<file path="src/rtl/ir_packet_gen.sv">
// IR packet generator: sends one packet per packet-rate tick. Each packet is
// START, SELECT, RIGHT, LEFT, BACK and FWD carrier bursts with a gap between
// consecutive bursts. Every burst is made from the selected car's carrier.

package ir_packet_pkg;

    // Per-car IR timing. The half period is in clocks. All other fields are in carrier periods.
    typedef struct packed {
        logic [15:0] carrierHalfPeriod;
        logic [7:0]  startBurst;
        logic [7:0]  carSelectBurst;
        logic [7:0]  gapSize;
        logic [7:0]  assertBurst;
        logic [7:0]  deassertBurst;
    } CarSettings;

endpackage

module ir_packet_gen
    import ir_packet_pkg::*;
#(
    parameter int unsigned CLK_FREQ_HZ    = 100_000_000,
    parameter int unsigned PACKET_RATE_HZ = 10
) (
    input  logic       CLK,
    input  logic       RESET,
    input  CarSettings selectedCar,
    input  logic [3:0] COMMAND,
    output logic       IR_LED,
    output logic       BUSY,
    output logic       PACKET_DONE
);

    localparam int unsigned PERIOD  = CLK_FREQ_HZ / PACKET_RATE_HZ;
    localparam int unsigned TW      = (PERIOD > 1) ? $clog2(PERIOD) : 1;
    localparam logic [TW-1:0] TICK_AT = TW'(PERIOD - 1);

    typedef enum logic [2:0] {
        S_IDLE, S_START, S_GAP, S_SELECT, S_RIGHT, S_LEFT, S_BACK, S_FWD
    } state_t;

    state_t      state, state_next;
    logic [TW-1:0] timer;
    logic        tick;
    CarSettings  cfg, next_cfg;
    logic [3:0]  cmd, next_cmd;
    logic [15:0] hcnt, hcnt_next, half_eff;
    logic        half_last;
    logic        carrier, carrier_next;
    logic [7:0]  pcnt, pcnt_next, cur_len, next_len;
    logic [2:0]  idx, idx_next;
    logic        load, seg_done, done_next, ir_next, busy_next;

    // Length, in carrier periods, of the segment played in a given state.
    function automatic logic [7:0] seg_len(input state_t s, input CarSettings c, input logic [3:0] cm);
        case (s)
            S_START:  seg_len = c.startBurst;
            S_GAP:    seg_len = c.gapSize;
            S_SELECT: seg_len = c.carSelectBurst;
            S_RIGHT:  seg_len = cm[0] ? c.assertBurst : c.deassertBurst;
            S_LEFT:   seg_len = cm[1] ? c.assertBurst : c.deassertBurst;
            S_BACK:   seg_len = cm[2] ? c.assertBurst : c.deassertBurst;
            S_FWD:    seg_len = cm[3] ? c.assertBurst : c.deassertBurst;
            default:  seg_len = 8'd0;
        endcase
    endfunction

    function automatic logic is_burst(input state_t s);
        is_burst = (s != S_IDLE) && (s != S_GAP);
    endfunction

    assign tick      = (timer == TICK_AT);
    assign half_eff  = (cfg.carrierHalfPeriod == 16'd0) ? 16'd1 : cfg.carrierHalfPeriod;
    assign half_last = (hcnt == half_eff - 16'd1);
    assign cur_len   = seg_len(state, cfg, cmd);
    // A zero-length segment lasts exactly one clock. Otherwise the segment ends when the last period completes.
    assign seg_done  = (cur_len == 8'd0) ||
                       (half_last && !carrier && (({1'b0, pcnt} + 9'd1) == {1'b0, cur_len}));

    // The packet about to start uses the inputs seen on the tick cycle. Otherwise the latched copy is used.
    assign next_cfg  = load ? selectedCar : cfg;
    assign next_cmd  = load ? COMMAND : cmd;
    assign next_len  = seg_len(state_next, next_cfg, next_cmd);
    assign ir_next   = carrier_next && is_burst(state_next) && (next_len != 8'd0);
    assign busy_next = (state_next != S_IDLE);

    // Free-running packet-rate timer. It produces a tick every PERIOD clocks.
    always_ff @(posedge CLK) begin
        // NOTE: non-blocking assignments in clocked blocks, so every flop samples pre-edge values.
        if (RESET || tick) timer <= '0;
        else               timer <= timer + TW'(1);
    end

    // Capture the car settings and the command when a packet starts. Later changes wait for the next packet.
    always_ff @(posedge CLK) begin
        if (RESET) begin
            cfg <= '0;
            cmd <= '0;
        end else if (load) begin
            cfg <= selectedCar;
            cmd <= COMMAND;
        end
    end

    // Next-state logic for the sequencer, the carrier divider and the period counter.
    always_comb begin
        // NOTE: every output of this block gets a default first, so no path infers a latch.
        state_next   = state;
        hcnt_next    = hcnt;
        carrier_next = carrier;
        pcnt_next    = pcnt;
        idx_next     = idx;
        load         = 1'b0;
        done_next    = 1'b0;

        if (state == S_IDLE) begin
            if (tick) begin
                load       = 1'b1;
                state_next = S_START;
                idx_next   = 3'd0;
            end
        end else if (seg_done) begin
            case (state)
                S_GAP: begin
                    idx_next = idx + 3'd1;
                    case (idx)
                        3'd0:    state_next = S_SELECT;
                        3'd1:    state_next = S_RIGHT;
                        3'd2:    state_next = S_LEFT;
                        3'd3:    state_next = S_BACK;
                        default: state_next = S_FWD;
                    endcase
                end
                S_FWD: begin
                    state_next = S_IDLE;
                    done_next  = 1'b1;
                end
                default: state_next = S_GAP;
            endcase
        end else begin
            hcnt_next = half_last ? 16'd0 : hcnt + 16'd1;
            if (half_last) begin
                carrier_next = ~carrier;
                if (!carrier) pcnt_next = pcnt + 8'd1;
            end
        end

        // Each segment starts with a fresh counter and a high carrier phase.
        if (state_next != state) begin
            hcnt_next    = 16'd0;
            carrier_next = 1'b1;
            pcnt_next    = 8'd0;
        end
    end

    // State and output registers. Reset aborts any packet in progress.
    always_ff @(posedge CLK) begin
        if (RESET) begin
            state       <= S_IDLE;
            hcnt        <= '0;
            carrier     <= 1'b0;
            pcnt        <= '0;
            idx         <= '0;
            IR_LED      <= 1'b0;
            BUSY        <= 1'b0;
            PACKET_DONE <= 1'b0;
        end else begin
            state       <= state_next;
            hcnt        <= hcnt_next;
            carrier     <= carrier_next;
            pcnt        <= pcnt_next;
            idx         <= idx_next;
            IR_LED      <= ir_next;
            BUSY        <= busy_next;
            PACKET_DONE <= done_next;
        end
    end

endmodule

</file>
<file path="config.mk">
export PLATFORM = asap7
export DESIGN_NAME = ir_packet_gen
export DESIGN_NICKNAME = d
export VERILOG_FILES = /design/src/rtl/ir_packet_gen.sv
export SDC_FILE = /design/constraint.sdc
export NUM_CORES = 1
export LEC_CHECK = 0
export BUFFER_PORTS_ARGS = -buffer_cell BUFx2_ASAP7_75t_R
export CAP_MARGIN = 25
export CORE_ASPECT_RATIO = 0.7
export CORE_MARGIN = 2.5
export CORE_UTILIZATION = 55
export CORNER = BC
export CTS_BUF_LIST = BUFx16f_ASAP7_75t_R
export CTS_CLUSTER_SIZE = 30
export DETAILED_ROUTE_END_ITERATION = 7
export GPL_ROUTABILITY_DRIVEN = 0
export PLACE_DENSITY = 0.79
export SLEW_MARGIN = 20
export SYNTH_ARGS = -nofsm -noshare
export SYNTH_HDL_FRONTEND = slang
export SYNTH_SLANG_ARGS = --single-unit
</file>
<file path="constraint.sdc">
# times in ps, capacitances in fF
create_clock -name CLK -period 680 [get_ports CLK]
set_input_delay 136 -clock CLK [delete_from_list [all_inputs] [get_ports CLK]]
set_output_delay 136 -clock CLK [all_outputs]
set_load 1 [all_outputs]
</file>
<file path="asap7_excerpts/config.mk">
# From asap7/config.mk (excerpt)
# The design's config.mk overrides what is set with ?=.
export DONT_USE_CELLS          = *x1p*_ASAP7* *xp*_ASAP7*
export DONT_USE_CELLS          += SDF* ICG*
export PLACE_DENSITY ?= 0.60
export MIN_ROUTING_LAYER       ?= M2
export MIN_CLK_ROUTING_LAYER   ?= M4
export MAX_ROUTING_LAYER       ?= M7
</file>
<file path="asap7_excerpts/tech.lef">
# From asap7/lef/asap7_tech_1x_201209.lef (excerpt)
LAYER M2
  TYPE ROUTING ;
  DIRECTION HORIZONTAL ;
  WIDTH 0.018 ;
  PITCH 0.045 0.036 ;
END M2
LAYER M3
  TYPE ROUTING ;
  DIRECTION VERTICAL ;
  PITCH 0.036 ;
  WIDTH 0.018 ;
END M3
LAYER M4
  TYPE ROUTING ;
  DIRECTION HORIZONTAL ;
  PITCH 0.048 ;
  WIDTH 0.024 ;
END M4
LAYER M5
  TYPE ROUTING ;
  DIRECTION VERTICAL ;
  PITCH 0.048 ;
  WIDTH 0.024 ;
END M5
LAYER M6
  TYPE ROUTING ;
  DIRECTION HORIZONTAL ;
  PITCH 0.064 ;
  WIDTH 0.032 ;
END M6
LAYER M7
  TYPE ROUTING ;
  DIRECTION VERTICAL ;
  PITCH 0.064 ;
  WIDTH 0.032 ;
  TYPE ROUTING ;
  DIRECTION VERTICAL ;
END M7
# From asap7/lef/asap7sc7p5t_28_R_1x_220121a.lef (excerpt)
SITE asap7sc7p5t
  CLASS CORE ;
  SIZE 0.054 BY 0.270 ;
END asap7sc7p5t
</file>
<file path="asap7_excerpts/setRC.tcl">
# From asap7/setRC.tcl (excerpt)
# Resistance in kohm and capacitance in fF, per um of wire. Final timing uses extracted values instead.
set_layer_rc -layer M2 -resistance 4.62311E-02 -capacitance 1.84542E-01
set_layer_rc -layer M3 -resistance 3.63251E-02 -capacitance 1.53955E-01
set_layer_rc -layer M4 -resistance 2.03083E-02 -capacitance 1.89434E-01
set_layer_rc -layer M5 -resistance 1.93005E-02 -capacitance 1.71593E-01
set_layer_rc -layer M6 -resistance 1.18619E-02 -capacitance 1.76146E-01
set_layer_rc -layer M7 -resistance 1.25311E-02 -capacitance 1.47030E-01
set_wire_rc -signal -resistance 3.23151E-02 -capacitance 1.73323E-01
set_wire_rc -clock -resistance 5.13971E-02 -capacitance 1.44549E-01
</file>
<file path="asap7_excerpts/cells.lib">
/* Parts of the Liberty data used for synthesis and timing (excerpt, values as in the source). It
   holds, for a selection of cell families, the type with the most instances after synthesis. Some
   cells of the worst setup path after synthesis are included. Delay tables are given for some arcs
   of that path, cut to the rows and columns near its slews and loads. Units and nominal conditions,
   the same in each file, are given once. Other cells, attributes and tables are omitted. */
/* asap7/lib/NLDM/asap7sc7p5t_INVBUF_RVT_FF_nldm_220122.lib.gz */
library (asap7sc7p5t_INVBUF_RVT_FF_nldm_211120) {
  delay_model : table_lookup;
  capacitive_load_unit (1,ff);
  leakage_power_unit : "1pW";
  time_unit : "1ps";
  voltage_unit : "1V";
  input_threshold_pct_fall : 50;
  input_threshold_pct_rise : 50;
  nom_temperature : 0;
  nom_voltage : 0.77;
  output_threshold_pct_fall : 50;
  output_threshold_pct_rise : 50;
  slew_lower_threshold_pct_fall : 10;
  slew_lower_threshold_pct_rise : 10;
  slew_upper_threshold_pct_fall : 90;
  slew_upper_threshold_pct_rise : 90;
  operating_conditions (PVT_0P77V_0C) {
    process : 1;
    temperature : 0;
    voltage : 0.77;
  }
  lu_table_template (delay_template_7x7_x1) {
    variable_1 : input_net_transition;
    variable_2 : total_output_net_capacitance;
  }
  cell (BUFx6f_ASAP7_75t_R) {
    area : 0.1458;
    pin (Y) {
      direction : output;
      function : "A";
      timing () {
        related_pin : "A";
        timing_sense : positive_unate;
        timing_type : combinational;
        cell_rise (delay_template_7x7_x1) {
          index_1 ("5, 10, 20");
          index_2 ("5.76, 11.52");
          values ( \
            "12.8783, 15.8158", \
            "14.4453, 17.3573", \
            "17.0001, 19.9247" \
          );
        }
      }
    }
    pin (A) {
      direction : input;
      capacitance : 1.33316;
    }
  }
}
/* asap7/lib/NLDM/asap7sc7p5t_SIMPLE_RVT_FF_nldm_211120.lib.gz */
library (asap7sc7p5t_SIMPLE_RVT_FF_nldm_250407) {
  lu_table_template (delay_template_7x7) {
    variable_1 : input_net_transition;
    variable_2 : total_output_net_capacitance;
  }
  cell (AND3x1_ASAP7_75t_R) {
    area : 0.08748;
    cell_leakage_power : 64.4823;
    leakage_power () {
      value : 64.4823;
    }
    pin (Y) {
      direction : output;
      function : "(A * B * C)";
    }
    pin (A) {
      direction : input;
      capacitance : 0.653322;
    }
    pin (B) {
      direction : input;
      capacitance : 0.612447;
    }
    pin (C) {
      direction : input;
      capacitance : 0.645417;
    }
  }
  cell (AND5x2_ASAP7_75t_R) {
    area : 0.2916;
    pin (Y) {
      direction : output;
      function : "(A * B * C * D * E)";
      timing () {
        related_pin : "E";
        timing_sense : positive_unate;
        timing_type : combinational;
        cell_rise (delay_template_7x7) {
          index_1 ("20, 40");
          index_2 ("5.76, 11.52");
          values ( \
            "37.9501, 47.04", \
            "39.7124, 48.8193" \
          );
        }
      }
    }
    pin (A) {
      direction : input;
      capacitance : 1.08663;
    }
    pin (B) {
      direction : input;
      capacitance : 1.0386;
    }
    pin (C) {
      direction : input;
      capacitance : 1.07039;
    }
    pin (D) {
      direction : input;
      capacitance : 1.03709;
    }
    pin (E) {
      direction : input;
      capacitance : 1.02537;
    }
  }
  cell (NAND2x1_ASAP7_75t_R) {
    area : 0.08748;
    cell_leakage_power : 73.0228;
    leakage_power () {
      value : 73.0228;
    }
    pin (Y) {
      direction : output;
      function : "(!A) + (!B)";
    }
    pin (A) {
      direction : input;
      capacitance : 1.07898;
    }
    pin (B) {
      direction : input;
      capacitance : 1.08055;
    }
  }
  cell (NAND2x2_ASAP7_75t_R) {
    area : 0.1458;
    pin (Y) {
      direction : output;
      function : "(!A) + (!B)";
      timing () {
        related_pin : "B";
        timing_sense : negative_unate;
        timing_type : combinational;
        cell_rise (delay_template_7x7) {
          index_1 ("10, 20, 40, 80");
          index_2 ("2.88, 5.76, 11.52");
          values ( \
            "10.0419, 14.0515, 21.8378", \
            "12.9648, 17.418, 25.23", \
            "17.103, 22.9483, 32.1045", \
            "23.1983, 30.8732, 42.9056" \
          );
        }
      }
    }
    pin (A) {
      direction : input;
      capacitance : 2.09909;
    }
    pin (B) {
      direction : input;
      capacitance : 2.22176;
    }
  }
  cell (NOR2x1_ASAP7_75t_R) {
    area : 0.08748;
    cell_leakage_power : 45.8729;
    leakage_power () {
      value : 45.8729;
    }
    pin (Y) {
      direction : output;
      function : "(!A * !B)";
    }
    pin (A) {
      direction : input;
      capacitance : 1.08944;
    }
    pin (B) {
      direction : input;
      capacitance : 1.10419;
    }
  }
}
/* asap7/lib/NLDM/asap7sc7p5t_SEQ_RVT_FF_nldm_220123.lib */
library (asap7sc7p5t_SEQ_RVT_FF_nldm_220123) {
  lu_table_template (delay_template_7x7) {
    variable_1 : input_net_transition;
    variable_2 : total_output_net_capacitance;
  }
  cell (DFFHQNx1_ASAP7_75t_R) {
    area : 0.2916;
    leakage_power () {
      value : 150.698;
    }
    pin (QN) {
      direction : output;
      function : "IQN";
      timing () {
        related_pin : "CLK";
        timing_sense : non_unate;
        timing_type : rising_edge;
        cell_rise (delay_template_7x7) {
          index_1 ("5, 10");
          index_2 ("2.88, 5.76");
          values ( \
            "42.5329, 51.6495", \
            "44.0722, 53.2093" \
          );
        }
      }
    }
    pin (CLK) {
      direction : input;
      capacitance : 0.52201;
    }
    pin (D) {
      direction : input;
      capacitance : 0.62135;
    }
    ff (IQN,IQNN) {
      clocked_on : "CLK";
      next_state : "!D";
    }
  }
}
</file>
### Cells and area after synthesis, for the excerpt's cell types

Cells by type:

| library cell | number | area of all instances (um^2) |
|---|---|---|
| DFFHQNx1 | 118 | 34.409 |
| NAND2x1 | 97 | 8.486 |
| AND3x1 | 67 | 5.861 |
| NOR2x1 | 66 | 5.774 |
| BUFx6f | 7 | 1.021 |
| AND5x2 | 1 | 0.292 |
| NAND2x2 | 1 | 0.146 |
| other types (40) | 602 | 65.041 |
| all cells | 959 | 121.029 |

### Worst setup path after synthesis, arc by arc

Ideal clock, no wire load.

| start of the path | value |
|---|---|
| kind | register to register |
| launch clock arrival | 0.0 ps |

Arc by arc:

| library cell | pins | transitions | input slew (ps) | fanout | load capacitance (fF) | arc delay (ps) | output arrival (ps) |
|---|---|---|---|---|---|---|---|
| DFFHQNx1 | CLK->QN | rise->rise | 0.0 | 5 | 3.95 | 44.4 | 44.4 |
| AND4x1 | B->Y | rise->rise | 31.9 | 2 | 1.66 | 28.7 | 73.1 |
| BUFx2 | A->Y | rise->rise | 16.4 | 10 | 7.23 | 24.5 | 97.6 |
| AND5x2 | E->Y | rise->rise | 24.4 | 2 | 1.78 | 32.1 | 129.7 |
| OA211x2 | C->Y | rise->rise | 13.3 | 1 | 1.10 | 20.7 | 150.4 |
| NOR2x1 | B->Y | rise->fall | 9.2 | 2 | 1.04 | 7.8 | 158.2 |
| OR5x1 | D->Y | fall->fall | 11.4 | 2 | 2.08 | 37.7 | 195.8 |
| OR3x2 | A->Y | fall->fall | 18.6 | 5 | 5.56 | 33.7 | 229.5 |
| NAND2x2 | B->Y | fall->rise | 20.5 | 5 | 3.57 | 14.2 | 243.7 |
| AO21x1 | A2->Y | rise->rise | 20.2 | 2 | 1.52 | 18.5 | 262.2 |
| OA211x2 | B->Y | rise->rise | 12.6 | 6 | 4.66 | 27.4 | 289.6 |
| XNOR2x1 | B->Y | rise->rise | 19.8 | 2 | 1.26 | 18.0 | 307.6 |
| AND3x1 | C->Y | rise->rise | 18.3 | 1 | 1.33 | 21.0 | 328.6 |
| BUFx6f | A->Y | rise->rise | 13.2 | 10 | 5.96 | 15.4 | 344.0 |
| OAI21x1 | B->Y | rise->fall | 9.4 | 6 | 8.04 | 22.6 | 366.5 |
| BUFx12f | A->Y | fall->fall | 40.4 | 10 | 20.21 | 25.4 | 392.0 |
| AOI21x1 | B->Y | fall->rise | 14.7 | 1 | 0.62 | 9.9 | 401.8 |

| end of the path | value |
|---|---|
| arrival | 401.8 ps |
| required time | 665.0 ps |
| setup slack | 263.2 ps |

==> results.md <==
- Most frequent cells in the layout: DFFHQNx1, NAND2x1, AND3x1
- CTS Root Buffer Type: BUFx16f
- Drt pass-1 iters: 4
- Top cell type's share of synthesized area: 0.2843
- Clock Skew: 6.472 ps
- Hold Vio Cnt, Final: 0
- Post-synthesis simple-gate area fraction: 0.3555
- Crit path capture: hcnt[14]
- Slew @ Worst Pin: 167.5 ps
- # diodes: 0
- CTS tree: done
- Count of unique library cells instantiated by Yosys: 47
- Initial core utilization: 0.5641
- DRT Wirelength: 2843 um
- DP HPWL: 2180 um
- Global-route wire length before repair: 4276 um
- Cells after Synth: approximately 960
- Area of the multi-input gates: 79.49 um^2
- Overflow after GRT: 0
- Htree depth: 4
- Final clock period utilization by the worst path: 0.7989
- Worst setup SP type: flip-flop
- Routed length per placed instance: 2.599 um
- Outcome: finished, final reports clean
- Top Metal Used: M5
- Hold_buf cts: 0
- M3 WL post-DR: 1152 um
- Yosys synthesis warning count: 1
- Setup Crit Path Kind: flip-flop to flip-flop
- Worst Path Required: between 700 and 800 ps
- Post-route DRC: 0
- Fin util: 0.6106
- Reg area: ~34 um^2
- Async SR Flop Fraction: 0
- PnR worst setup slack: 136.8 ps
- XOR/XNOR share of the synthesized area: 0.07433
- P_leak: 92.60 nW
- FILL cells: 1,102
- Rel. slew slack: 0.4766
- Reg2reg path depth: 14
- Compound-gate portion of the synthesized area: 0.2270
- Core area: 214.5 um^2
- CTS buffer count: 17
- CTS clk-pin slew, worst paths: 8 ps
- Post-route setup TNS: 0 ps
- Clock Path Buffers: 2
- Sequential area share after synthesis: 0.2843
- Post-synthesis cell area: 121.0 um^2
- WP data arrival: approximately 580 ps
- Worst Hold Class: flip-flop to flip-flop
- Largest net degree at the start of global routing: 56
- FP Rows: 45
- Synth-to-Final Area Change: 8.239%
- RSZ-0062 raised after global routing: false
- Worst Setup SP: state[2]
- Via/cell ratio: 8.483
- Pre-CTS setup slack: 149.1 ps
- Setup violators final: 0
- Adder-Cell Fraction of Synth Area: 0
- Via count: about 9,300
- Sink Count: 118
- CP Max Fanout: 21
- Critical R2R Launch: state[2]
- Synth area leaders: DFFHQNx1, NAND2x1, OA211x2
- Leading cell type in the layout, fill and taps excluded: DFFHQNx1
- Max-slew violations: 0
- Initial DRC Count: 264
- Max VDD drop: 0.002986 V
- Die Y-Extent: between 15 and 20 um
- Syn avg cell area: 0.1262 um^2
- PwrDens: 5242 mW/mm^2
- Post-CTS Setup Inserts: 0
- Die width: 22.73 um
- Fin crit period: 543.2 ps
- Port bufs: 64
- Share of cells above drive strength 1: 0.3476
- Net count after synthesis: 1,021
- Clk Latency, worst-skew pair: 48 ps
- M4 Wirelength: 496 um
- Wl on M2: 1124 um
- Vias in the first global route: 7,857
- FF-to-FF setup slack: between 100 and 150 ps
- FMAX: 1841 MHz
- Reg2reg end: hcnt[14]
- Max-cap violations: 0
- Total GRT Usage: 0.08486
- I/O Pins: 65
- Post-layout nets: around 1,100
- Cell taking the most area after synthesis: DFFHQNx1
- Yosys reg bits: 118
- # resized after CTS: 0
- Post-route ant nets: 0
- Largest family of logic cells by synthesized area: simple AND/OR/NAND/NOR gates
- Synth Flop Type: DFFHQNx1
- Critical Path End Type: flip-flop
- Die area: between 300 and 400 um^2
per-layer routing:
layer  track usage  vias up
M1               -     3516
M4         0.04854       79
M5         0.02001        0
M2          0.2141     4924
M6               0        0
M7               0        -
M3          0.1353      761
cells by family (layout without fill, tap and decap cells):
logic type,after synthesis,count (layout)
compound gates,230,230
simple gates,448,448
flops,118,118
buf+inv,107,152
xor+xnor,56,56
critical path, stage by stage, from the launching register on:
cell	delay, ps
DFFHQNx1	33
BUFx3	27
INVx1	43
OR3x1	42
OA222x2	36
AND4x1	25
AND5x1	39
AND3x1	25
AO31x2	31
AO21x1	19
OA211x2	42
XNOR2x1	23
AND3x1	38
OAI21x1	71
AOI21x1	23
flip-flops by register name (all words and copies together), names as in the netlist:
register and cells:
BUSY 1, IR_LED 1, PACKET_DONE 1, carrier 1, cfg 56, cmd 4, hcnt 16, idx 3
pcnt 8, state 3, timer 24
cell usage after synthesis, drive strengths merged, types with 9 or more instances:
| master | n |
|---|---|
| OAI21 | 22 |
| NOR2 | 75 |
| INV | 49 |
| XOR2 | 13 |
| AND2 | 45 |
| OA211 | 61 |
| OR2 | 22 |
| NAND2 | 98 |
| OR3 | 44 |
| AO21 | 64 |
| NAND3 | 13 |
| XNOR2 | 43 |
| OR4 | 24 |
| OA21 | 21 |
| BUF | 58 |
| AND4 | 32 |
| OA22 | 9 |
| AND3 | 68 |
| OR5 | 11 |
| DFFHQN | 118 |
power by group:
part	switching, W	internal [W]	total (W)
combinational	0.0000102	0.00000829	0.0000185
sequential	0.000000753	0.000264	0.000265
clock	0.000140	0.000263	0.000403
total	0.000151	0.000535	0.000687
per-stage QoR:
| stage | hold WS, ps | total power, W | cells | area (um^2) |
|---|---|---|---|---|
| 4_1_cts | 45.52 | 0.0006891 | 1094 | 131.0 |
| 3_3_place_gp | 45.10 | 0.0002901 | 1062 | 124.0 |
| 6_report | 45.47 | 0.0006867 | 1094 | 131.0 |
| 2_1_floorplan | 43.71 | 0.0002807 | 959 | 121.0 |
| 3_5_place_dp | 44.92 | 0.0002902 | 1062 | 124.0 |
| 5_1_grt | 47.52 | 0.0006981 | 1094 | 131.0 |
how the worst min path moves through the flow:
stage                        start       end  slack, ps  cells past startpoint
after floorplan           timer[4]  timer[4]         44                      2
after global placement    timer[4]  timer[4]         45                      2
after detailed placement  timer[4]  timer[4]         45                      2
after CTS                 timer[4]  timer[4]         46                      2
after global routing      timer[4]  timer[4]         48                      2
final                     timer[4]  timer[4]         45                      2
area by class of cell:
type                            count  area share
Clock buffer                       19     0.04652
Clock inverter                     13    0.007234
Inverter                           49     0.01647
Multi-Input combinational cell    734      0.6068
Sequential cell                   118      0.2627
Tap cell                           90     0.02003
Timing Repair Buffer               71     0.04029
No activity file was read; power rests on OpenSTA's default activity.
